[config.mk]
export PLATFORM = ihp-sg13g2
export DESIGN_NAME = carregador_vetores
export DESIGN_NICKNAME = d
export VERILOG_FILES = /design/src/rtl/carregador_vetores_pkg.sv /design/src/rtl/carregador_vetores.sv
export SDC_FILE = /design/constraint.sdc
export NUM_CORES = 1
export LEC_CHECK = 0
export BUFFER_PORTS_ARGS = -buffer_cell sg13g2_buf_2
export CAP_MARGIN = 20
export CORE_MARGIN = 20
export CORE_UTILIZATION = 50
export CTS_BUF_LIST = sg13g2_buf_2
export DETAILED_ROUTE_END_ITERATION = 8
export GPL_TIMING_DRIVEN = 0
export PLACE_DENSITY_LB_ADDON = 0.2
export SETUP_SLACK_MARGIN = 0.2
export SKIP_CTS_REPAIR_TIMING = 1
export SYNTH_ARGS = -nofsm -noshare
export SYNTH_HDL_FRONTEND = slang
export SYNTH_SLANG_ARGS = --single-unit
[constraint.sdc]
create_clock -name clk -period 4.7 [get_ports clk]
set_input_delay 0.705 -clock clk [delete_from_list [all_inputs] [get_ports clk]]
set_output_delay 0.705 -clock clk [all_outputs]
set_load 0.02 [all_outputs]
[src/rtl/carregador_vetores_pkg.sv]
// Shared types and default sizing for the dot-product operand loader.
package carregador_vetores_pkg;

  localparam int unsigned N_DEF      = 8;
  localparam int unsigned DATA_W_DEF = 8;
  localparam int unsigned RES_W_DEF  = 64;

  typedef enum logic [1:0] {
    LOAD = 2'd0,
    FIRE = 2'd1,
    WAIT = 2'd2,
    OUT  = 2'd3
  } state_t;

  typedef logic signed [DATA_W_DEF-1:0] elem_t;

endpackage

[src/rtl/carregador_vetores.sv]
// Loads 2*N stream elements into operand registers, kicks produto_escalar,
// and hands the captured result back over a valid/ready handshake.
module carregador_vetores
  import carregador_vetores_pkg::*;
#(
  parameter int unsigned N      = N_DEF,
  parameter int unsigned DATA_W = DATA_W_DEF,
  parameter int unsigned RES_W  = RES_W_DEF
) (
  input  logic                clk,
  input  logic                rst,
  input  logic                i_valid,
  output logic                o_ready,
  input  logic [DATA_W-1:0]   i_data,
  input  logic                i_clear,
  output logic [N*DATA_W-1:0] o_a,
  output logic [N*DATA_W-1:0] o_b,
  output logic                o_start,
  input  logic                i_done,
  input  logic [RES_W-1:0]    i_result,
  output logic                o_res_valid,
  output logic [RES_W-1:0]    o_result,
  input  logic                i_res_ready,
  output logic                o_busy
);

  localparam int unsigned CNT_W = $clog2(2 * N);
  localparam logic [CNT_W-1:0] CNT_LAST = CNT_W'(2 * N - 1);

  state_t           state;
  logic [CNT_W-1:0] cnt;
  logic             drop;

  // Control FSM; every output is registered alongside the state it belongs to.
  always_ff @(posedge clk or posedge rst) begin
    if (rst) begin
      state       <= LOAD;
      cnt         <= '0;
      drop        <= 1'b0;
      o_a         <= '0;
      o_b         <= '0;
      o_result    <= '0;
      o_ready     <= 1'b1;
      o_start     <= 1'b0;
      o_res_valid <= 1'b0;
      o_busy      <= 1'b0;
    end else begin
      o_start <= 1'b0;
      case (state)
        LOAD: begin
          // A clear wins over an element offered in the same cycle.
          if (i_clear) begin
            cnt <= '0;
          end else if (i_valid) begin
            for (int k = 0; k < int'(N); k++) begin
              if (cnt == CNT_W'(k))     o_a[k*DATA_W +: DATA_W] <= i_data;
              if (cnt == CNT_W'(k + N)) o_b[k*DATA_W +: DATA_W] <= i_data;
            end
            if (cnt == CNT_LAST) begin
              cnt     <= '0;
              state   <= FIRE;
              o_ready <= 1'b0;
              o_start <= 1'b1;
              o_busy  <= 1'b1;
            end else begin
              cnt <= cnt + CNT_W'(1);
            end
          end
        end
        FIRE: begin
          state <= WAIT;
          if (i_clear) drop <= 1'b1;
        end
        WAIT: begin
          if (i_done) begin
            o_busy <= 1'b0;
            drop   <= 1'b0;
            // The downstream op cannot be aborted, so a flushed run is absorbed here.
            if (drop || i_clear) begin
              state   <= LOAD;
              o_ready <= 1'b1;
            end else begin
              o_result    <= i_result;
              state       <= OUT;
              o_res_valid <= 1'b1;
            end
          end else if (i_clear) begin
            drop <= 1'b1;
          end
        end
        OUT: begin
          if (i_clear || i_res_ready) begin
            state       <= LOAD;
            o_res_valid <= 1'b0;
            o_ready     <= 1'b1;
          end
        end
        default: begin
          state       <= LOAD;
          o_ready     <= 1'b1;
          o_res_valid <= 1'b0;
          o_busy      <= 1'b0;
        end
      endcase
    end
  end

endmodule

Word level (Yosys, flattened, before mapping)
Cells that the tools add are included.
{ "totals": {"reg_bits": 203, "input_bits": 78, "out_inout_bits": 196} }
{ "op_classes": {"addsub": 1, "n_eq_ne": 25, "mux": 33, "bitwise_logic": 2, "reduce_logical": 31} }
{ "ops": {"columns": ["operator", "count"], "rows": [
  ["$reduce_and 4->1", 17],
  ["$eq 4x4->1 const B", 8],
  ["$mux 1", 19],
  ["$eq 4x3->1 const B", 4],
  ["$ne 2x2->1 const B", 7],
  ["$mux 2", 6],
  ["$mux 4", 3],
  ["$reduce_and 5->1", 2],
  ["$eq 4x2->1 const B", 2],
  ["$pmux 2 s4", 1],
  ["$reduce_bool 2->1", 4],
  ["$reduce_and 7->1", 1],
  ["$pmux 1 s2", 3],
  ["$add 4x1->4 const B", 1],
  ["$eq 2x2->1 const B", 2],
  ["$eq 4x1->1 const B", 1],
  ["$logic_not 4->1", 1],
  ["$pmux 1 s3", 1],
  ["$reduce_and 3->1", 1],
  ["$reduce_bool 3->1", 1],
  ["$eq 2x1->1 const B", 1],
  ["$logic_not 2->1", 1],
  ["$logic_or 1x1->1", 2],
  ["$not 1->1", 2],
  ["$reduce_and 2->1", 1]
]} }

Logic depth before layout (Yosys ltp)
Gate-level depths: netlist (run 1).
{ "depth": {"depth_word": 5, "mapped_depth": 8} }

Least setup slack after synthesis (run 1)
OpenSTA, ideal clock, no wires.
{ "synth_path": {"kind": "input to register", "from": "in i_valid", "to": "reg o_a[24]", "setup_ps": 122, "arrival_ps": 1444, "required_ps": 4578, "slack_ps": 3133, "cell_stages": 7, "path_buffers": 3, "cell_sequence": "buf_8 > nand3b_1 > or2_1 > buf_4 > nor4_2 > buf_8 > mux2_1"} }
{ "synth_between": {"elab_chain_len": 1} }
{ "synth_lines": {"columns": ["item", "line", "source"], "rows": [
  ["start: declaration", "carregador_vetores.sv:12", "input logic i_valid,"],
  ["$reduce_and 4->1 (no line)", null, null],
  ["end signal: indexed assignment", "carregador_vetores.sv:56", "if (cnt == CNT_W'(k)) o_a[k*DATA_W +: DATA_W] <= i_data;"],
  ["end: declaration", "carregador_vetores.sv:16", "output logic [N*DATA_W-1:0] o_a,"]
]} }
Every way passes these cells.
A chain may end at the register's enable or synchronous reset.

Worst setup path in the final report (run 1)
{ "layout_path": {"from": "reg state[0]", "to": "reg o_result[33]"} }
{ "layout_between": {"elab_chain_len": 2} }
{ "layout_lines": {"columns": ["item", "line", "source"], "rows": [
  ["start: declaration", "carregador_vetores.sv:30", "state_t state;"],
  ["start signal: assignment", "carregador_vetores.sv:37", "state <= LOAD;"],
  ["start signal: assignment", "carregador_vetores.sv:61", "state <= FIRE;"],
  ["start signal: assignment", "carregador_vetores.sv:71", "state <= WAIT;"],
  ["$eq 2x2->1", "carregador_vetores.sv:49", "case (state)"],
  ["$reduce_and 3->1 (no line)", null, null],
  ["end signal: assignment", "carregador_vetores.sv:83", "o_result <= i_result;"],
  ["end: declaration", "carregador_vetores.sv:22", "output logic [RES_W-1:0] o_result,"]
]} }
Every way passes these cells.

==> flow_summary.json, run 1 <==
{
  "initial_core_util_pct": 52.0,
  "multi_input_area_mm2": 0.00419,
  "num_vias": 5471,
  "grt_pass1_wl_um": 49300,
  "drv_fanout": 0,
  "ys_seq_area_share_pct": 66.9,
  "routed_via_density": 5.84,
  "drive_gt1_share_pct": 39.4,
  "finalSetupTns_ns": 0,
  "grt_overflow_total": 0,
  "n_fill_cell": 1345,
  "synth.distinct_cells": 27,
  "clock_sinks": 203,
  "hold_viol": 0,
  "wl_per_cell_um": 36.2,
  "cts.clk_slew.worst_paths_ns": 0.06,
  "grt_antenna_before_repair": 0,
  "grt_pass1_vias": 6050,
  "setup_violations": 0,
  "fin_nets": 983,
  "post-dp-hpwl_um": 26900,
  "syn2layout_area_growth_pct": 23.6,
  "cts_buffers": 55,
  "drt_first_pass_iters": 4,
  "finClkSkew_ns": 0.0141,
  "max-cap-violations": 0,
  "required_ns": 5.00,
  "die_y_um": 212,
  "synth_top_area_cell": "dfrbpq_1",
  "pwr_density_cell_mw_per_mm2": 278,
  "synthTopCellsByArea": "dfrbpq_1, mux2_1, buf_8",
  "cp-start-kind": "register",
  "clkLatencyLatePin_ns": 0.42,
  "grtUsagemetal4_pct": 0,
  "drt-total-wl_um": 33900,
  "fin_crit_ns": 1.71,
  "port_buffers": 264,
  "syn_area_per_cell_um2": 28.2,
  "tap_cells": 0,
  "postLayoutCoreUtil_pct": 64.3,
  "critical_path_arrival_ns": 2.01,
  "worst_pin_slew_ns": 0.320,
  "fin_crit_sh_pct": 36.4,
  "rsz0062_at_grt": "no",
  "worst-setup-path-type": "reg -> reg",
  "ant_nets": 0,
  "r2r_slack_ns": 2.99,
  "drv_slew": 0,
  "drtIter0Drc": 267,
  "io_pins": 274,
  "place_congestion": 0.586,
  "hp-class": "reg -> reg",
  "cts_tree": "built",
  "synth_fp_nets": 605,
  "core_mm2": 0.0286,
  "fmax_ghz": 0.584,
  "clockBufferDepth": 3,
  "yosys_warnings": 1,
  "num_rows": 44,
  "cp_max_fo": 8,
  "grt_max_degree": 9,
  "regArea_mm2": 0.00994,
  "syn_inst": 527,
  "track_usage_pct": 9.82,
  "metal3_usage_pct": 16.6,
  "synthesis.area_mm2": 0.0149,
  "ys_ff_latch": 203,
  "h-tree-depth": 3,
  "grtUsagemetal2_pct": 23.4,
  "ir_drop_uv": 2540,
  "grt.busiest_layer": "Metal2",
  "p_leak_uw": 0.770,
  "yosysTopAreaCellShare_pct": 66.9,
  "cp-end-kind": "register",
  "max_slew_margin_pct": 87.2,
  "dieArea_mm2": 0.0451,
  "chipWidth_um": 212,
  "drcViolationCount": 0,
  "diodes": 0,
  "outcome": "complete, no violations",
  "root_buffer": "buf_2"
}
## layout make-up
cell class                 count  share of cell area (%)
inverter                       8                   0.247
multi-input combinational    266                    22.8
sequential                   203                    54.1
timing repair buffer         321                    15.3
buffer                        50                    3.72
clock buffer                  57                    2.81
clock inverter                32                    1.03
## cell usage after synthesis
cell type    n
a21o_1       1
a21oi_1      4
a22oi_1      3
and2_1       2
buf_1       17
buf_2        5
buf_4       16
buf_8       12
dfrbpq_1   203
inv_1        7
inv_2        1
mux2_1     192
nand2_1     11
nand2b_1     2
nand2b_2     1
nand3_1      6
nand3b_1     1
nand4_1      1
nor2_1       7
nor2_2       3
nor2b_1      8
nor2b_2      1
nor3_1       1
nor4_1       2
nor4_2       3
o21ai_1     14
or2_1        3
## registers in the layout, summed over array words and instances, names as in the netlist
name,cells
o_b,64
o_busy,1
o_res_valid,1
cnt,4
o_ready,1
state,2
drop,1
o_a,64
o_result,64
o_start,1
## layout by cell type (no fill, tap or decap), types with 4 or more instances in the layout
cell,n
inv_2,6
nand3_1,6
o21ai_1,14
mux2_1,192
buf_4,16
buf_8,12
buf_1,74
a21oi_1,4
inv_1,33
nand2_1,11
nor2_1,7
nor2b_1,8
dfrbpq_1,203
buf_2,326
## power by group
group	internal (uW)	switching [uW]	total, uW
clock network	262	420	682
logic	581	655	1240
registers	3010	174	3190
## critical path, stage by stage (launching register included)
cell and delay, ns:
dfrbpq_1 0.19, buf_8 0.08, buf_1 0.14, nor3_1 0.21, nand2b_1 0.12, buf_4 0.11
buf_1 0.22, buf_8 0.14, buf_1 0.19, mux2_1 0.19
## worst paths after layout
check,startpoint,to,depth (start not counted)
min in group asynchronous,rst,o_result[6]$_DFFE_PP0P_,4
min,o_busy$_DFFE_PP0P_,o_busy$_DFFE_PP0P_,2
max,state[0]$_DFFE_PP0P_,o_result[33]$_DFFE_PP0P_,9
min reg2reg,o_busy$_DFFE_PP0P_,o_busy$_DFFE_PP0P_,2
max in group asynchronous,rst,o_b[20]$_DFFE_PP0P_,7
max reg2reg,state[0]$_DFFE_PP0P_,o_result[33]$_DFFE_PP0P_,9
## routing by layer
metal | wire length (um) | vias to the layer above
Metal3 | 16300 | 53
Metal2 | 17400 | 2648
Metal4 | 240 | 2
Metal1 | - | 2768
Metal5 | 43 | -
## cell families after synthesis
group	count (synthesis)	share of synthesized area [%]
compound gates	22	1.40
buf+inv	58	4.91
flops	203	66.9
mux	192	23.4
simple gates	52	3.37
## per-stage QoR
| stage | power [uW] | area (um2) | hold WS (ns) | instances | worst slack, ns |
|---|---|---|---|---|---|
| floorplan | 3920 | 14900 | 0.291 | 527 | 0.347 |
| global placement | 4450 | 17300 | 0.293 | 791 | -0.721 |
| detailed placement | 4460 | 17700 | 0.292 | 848 | 2.58 |
| CTS | 5120 | 18400 | 0.308 | 937 | 2.97 |
| global route | 5300 | 18400 | 0.322 | 937 | 2.87 |
| finish | 5100 | 18400 | 0.300 | 937 | 2.99 |
No activity file was read; power rests on OpenSTA's default activity.
==> run 2: changes to the inputs <==
==> constraint.sdc (replaced) <==
create_clock -name clk -period 1.7 [get_ports clk]
set_input_delay 0.255 -clock clk [delete_from_list [all_inputs] [get_ports clk]]
set_output_delay 0.255 -clock clk [all_outputs]
set_load 0.02 [all_outputs]
==> run 2 against run 1 <==
  * Die area unchanged
  * Critical path depth unchanged
  * Power rose to 2.8 times the previous value
  * Worst hold slack worse by 0.23 ns
  * Non-clock buffer count up 64
  * Critical path type unchanged
  * Register-to-register slack worse by 2.7 ns
  * Largest cell class unchanged
  * Via count up 7.5%
  * Worst setup slack worse by 2.7 ns
==> flow_summary.json, run 2 (synthesis results as in run 1) <==
{
  "initial_core_util_pct": 52.0,
  "syn2layout_area_growth_pct": 30.7,
  "cts_buffers": 56,
  "drtIter0Drc": 339,
  "drt-total-wl_um": 37100,
  "rr_startpoint": "state[0]$_DFFE_PP0P_",
  "root_buffer": "buf_2",
  "worst_r2r_endpoint": "o_result[43]$_DFFE_PP0P_",
  "tap_cells": 0,
  "cp_num_cells": 9,
  "drcViolationCount": 0,
  "grt_pass1_vias": 6115,
  "clock_sinks": 203,
  "num_vias": 5880,
  "holdPathStages": 4,
  "cts_tree": "built",
  "p_leak_uw": 0.730,
  "ant_nets": 0,
  "drt_first_pass_iters": 4,
  "port_buffers": 264,
  "max_slew_margin_pct": 89.6,
  "setup_violations": 0,
  "drive_gt1_share_pct": 37.9,
  "finClkSkew_ns": 0.0118,
  "grt_pass1_wl_um": 49500,
  "crit_chain": "buf_8 > buf_2 > nor3_2 > nand2b_1 > buf_4 > buf_4 > buf_8 > buf_2 > mux2_1",
  "worst-setup-path-type": "reg -> reg",
  "die_y_um": 212,
  "hp-class": "in -> reg",
  "clkLatencyLatePin_ns": 0.43,
  "drv_fanout": 0,
  "grt_max_degree": 9,
  "diodes": 0,
  "place_congestion": 0.595,
  "dieArea_mm2": 0.0451,
  "wl_metal3_um": 16700,
  "critical_path.n_buffers_inverters": 6,
  "finalSetupTns_ns": 0,
  "layout.cells.most_common_list": "buf_2, dfrbpq_1, mux2_1, dlygate4sd3_1, buf_1",
  "fin_nets": 1048,
  "cp_max_fo": 8,
  "grt_overflow_total": 0,
  "slowest_delay_ns": 0.20,
  "routed_via_density": 5.92,
  "crit_family": "buffers and inverters",
  "h-tree-depth": 3,
  "max-cap-violations": 0,
  "min_from": "i_done",
  "fin_crit_ns": 1.45,
  "io_pins": 274,
  "cp-start-kind": "register",
  "wl_metal2_um": 19900,
  "drv_slew": 0,
  "grt_antenna_before_repair": 0,
  "cpMaxStageDelayCell": "mux2_1",
  "hold_viol": 0,
  "required_ns": 1.99,
  "layout_commonest_cell": "buf_2",
  "pwr_density_cell_mw_per_mm2": 735,
  "r2r_slack_ns": 0.25,
  "clockBufferDepth": 3,
  "rsz0062_at_grt": "no",
  "fmax_ghz": 0.690,
  "whs_endpoint": "state[1]$_DFFE_PP0P_",
  "cp-end-kind": "register",
  "num_rows": 44,
  "post-dp-hpwl_um": 27100,
  "worst_pin_slew_ns": 0.260,
  "cts.clk_slew.worst_paths_ns": 0.06,
  "ir_drop_uv": 6910,
  "wl_metal4_um": 483,
  "reg2reg_depth": 9,
  "core_mm2": 0.0286,
  "chipWidth_um": 212,
  "outcome": "complete, no violations",
  "fin_crit_sh_pct": 85.2,
  "total_power_uw": 14300,
  "critical_path_arrival_ns": 1.74,
  "reg_top3": "o_a x64, o_b x64, o_result x64",
  "track_usage_pct": 9.88,
  "wl_per_cell_um": 37.3
}
==> run 2: changes by cell type in the layout (fill, tap and decap cells not counted) <==
cell,change
dlygate4sd3_1,+65
nor3_2,+1
nand2_2,+1
inv_2,-4
inv_1,-3
buf_1,-11
buf_4,+1
buf_2,+9
nand2_1,-1
nor3_1,-1
==> run 2: worst max-delay path by stage <==
stage	startpoint	endpoint
4_1_cts	state[1]$_DFFE_PP0P_	o_result[0]$_DFFE_PP0P_
2_1_floorplan	rst	cnt[0]$_DFFE_PP0P_
6_report	state[0]$_DFFE_PP0P_	o_result[43]$_DFFE_PP0P_
3_3_place_gp	rst	o_a[50]$_DFFE_PP0P_
5_1_grt	state[0]$_DFFE_PP0P_	o_result[43]$_DFFE_PP0P_
3_5_place_dp	state[1]$_DFFE_PP0P_	o_result[3]$_DFFE_PP0P_
==> run 2: worst register-to-register path: cells and delay by family (launching register included) <==
family                 cells  stage delay, ns
buffers and inverters      6            0.68
multiplexers               1            0.20
flip-flops                 1            0.19
AND/OR/NAND/NOR            2            0.26
==> run 2: metrics by stage <==
| stage | util, % | hold WS [ns] | cells | instance area [um2] | setup WS [ns] |
|---|---|---|---|---|---|
| 2_1_floorplan | - | 0.291 | 527 | 14900 | 0.346 |
| 3_3_place_gp | 60.4 | 0.292 | 791 | 17300 | -0.0645 |
| 3_5_place_dp | 61.8 | 0.294 | 847 | 17700 | -0.0572 |
| 4_1_cts | 64.1 | -0.0158 | 929 | 18300 | -0.0774 |
| 5_1_grt | 68.0 | 0.0388 | 994 | 19400 | 0.176 |
| 6_report | 68.0 | 0.0730 | 994 | 19400 | 0.251 |
==> run 2: metal layers <==
| layer | global-route usage [%] | share of wire [%] | up-vias |
|---|---|---|---|
| Metal5 | 0 | 0.12 | - |
| Metal2 | 23.9 | 54 | 2909 |
| Metal3 | 16.3 | 45 | 80 |
| Metal1 | - | - | 2889 |
| Metal4 | 0.0689 | 1.3 | 2 |
==> run 2: power breakdown <==
part / switching [uW] / internal (uW) / total [uW]
registers: 511 / 8330 / 8840
clock network: 1160 / 701 / 1860
logic: 1880 / 1700 / 3570
total: 3550 / 10700 / 14300
==> run 2: area by class of cell <==
class	count	area (um2)
plain buffers	50	684
clock buffers	57	517
clock inverters	25	138
fillers	1243	9160
inverters	8	50.8
multi-input cells	266	4200
flip-flops and latches	203	9940
repair buffers	385	3890
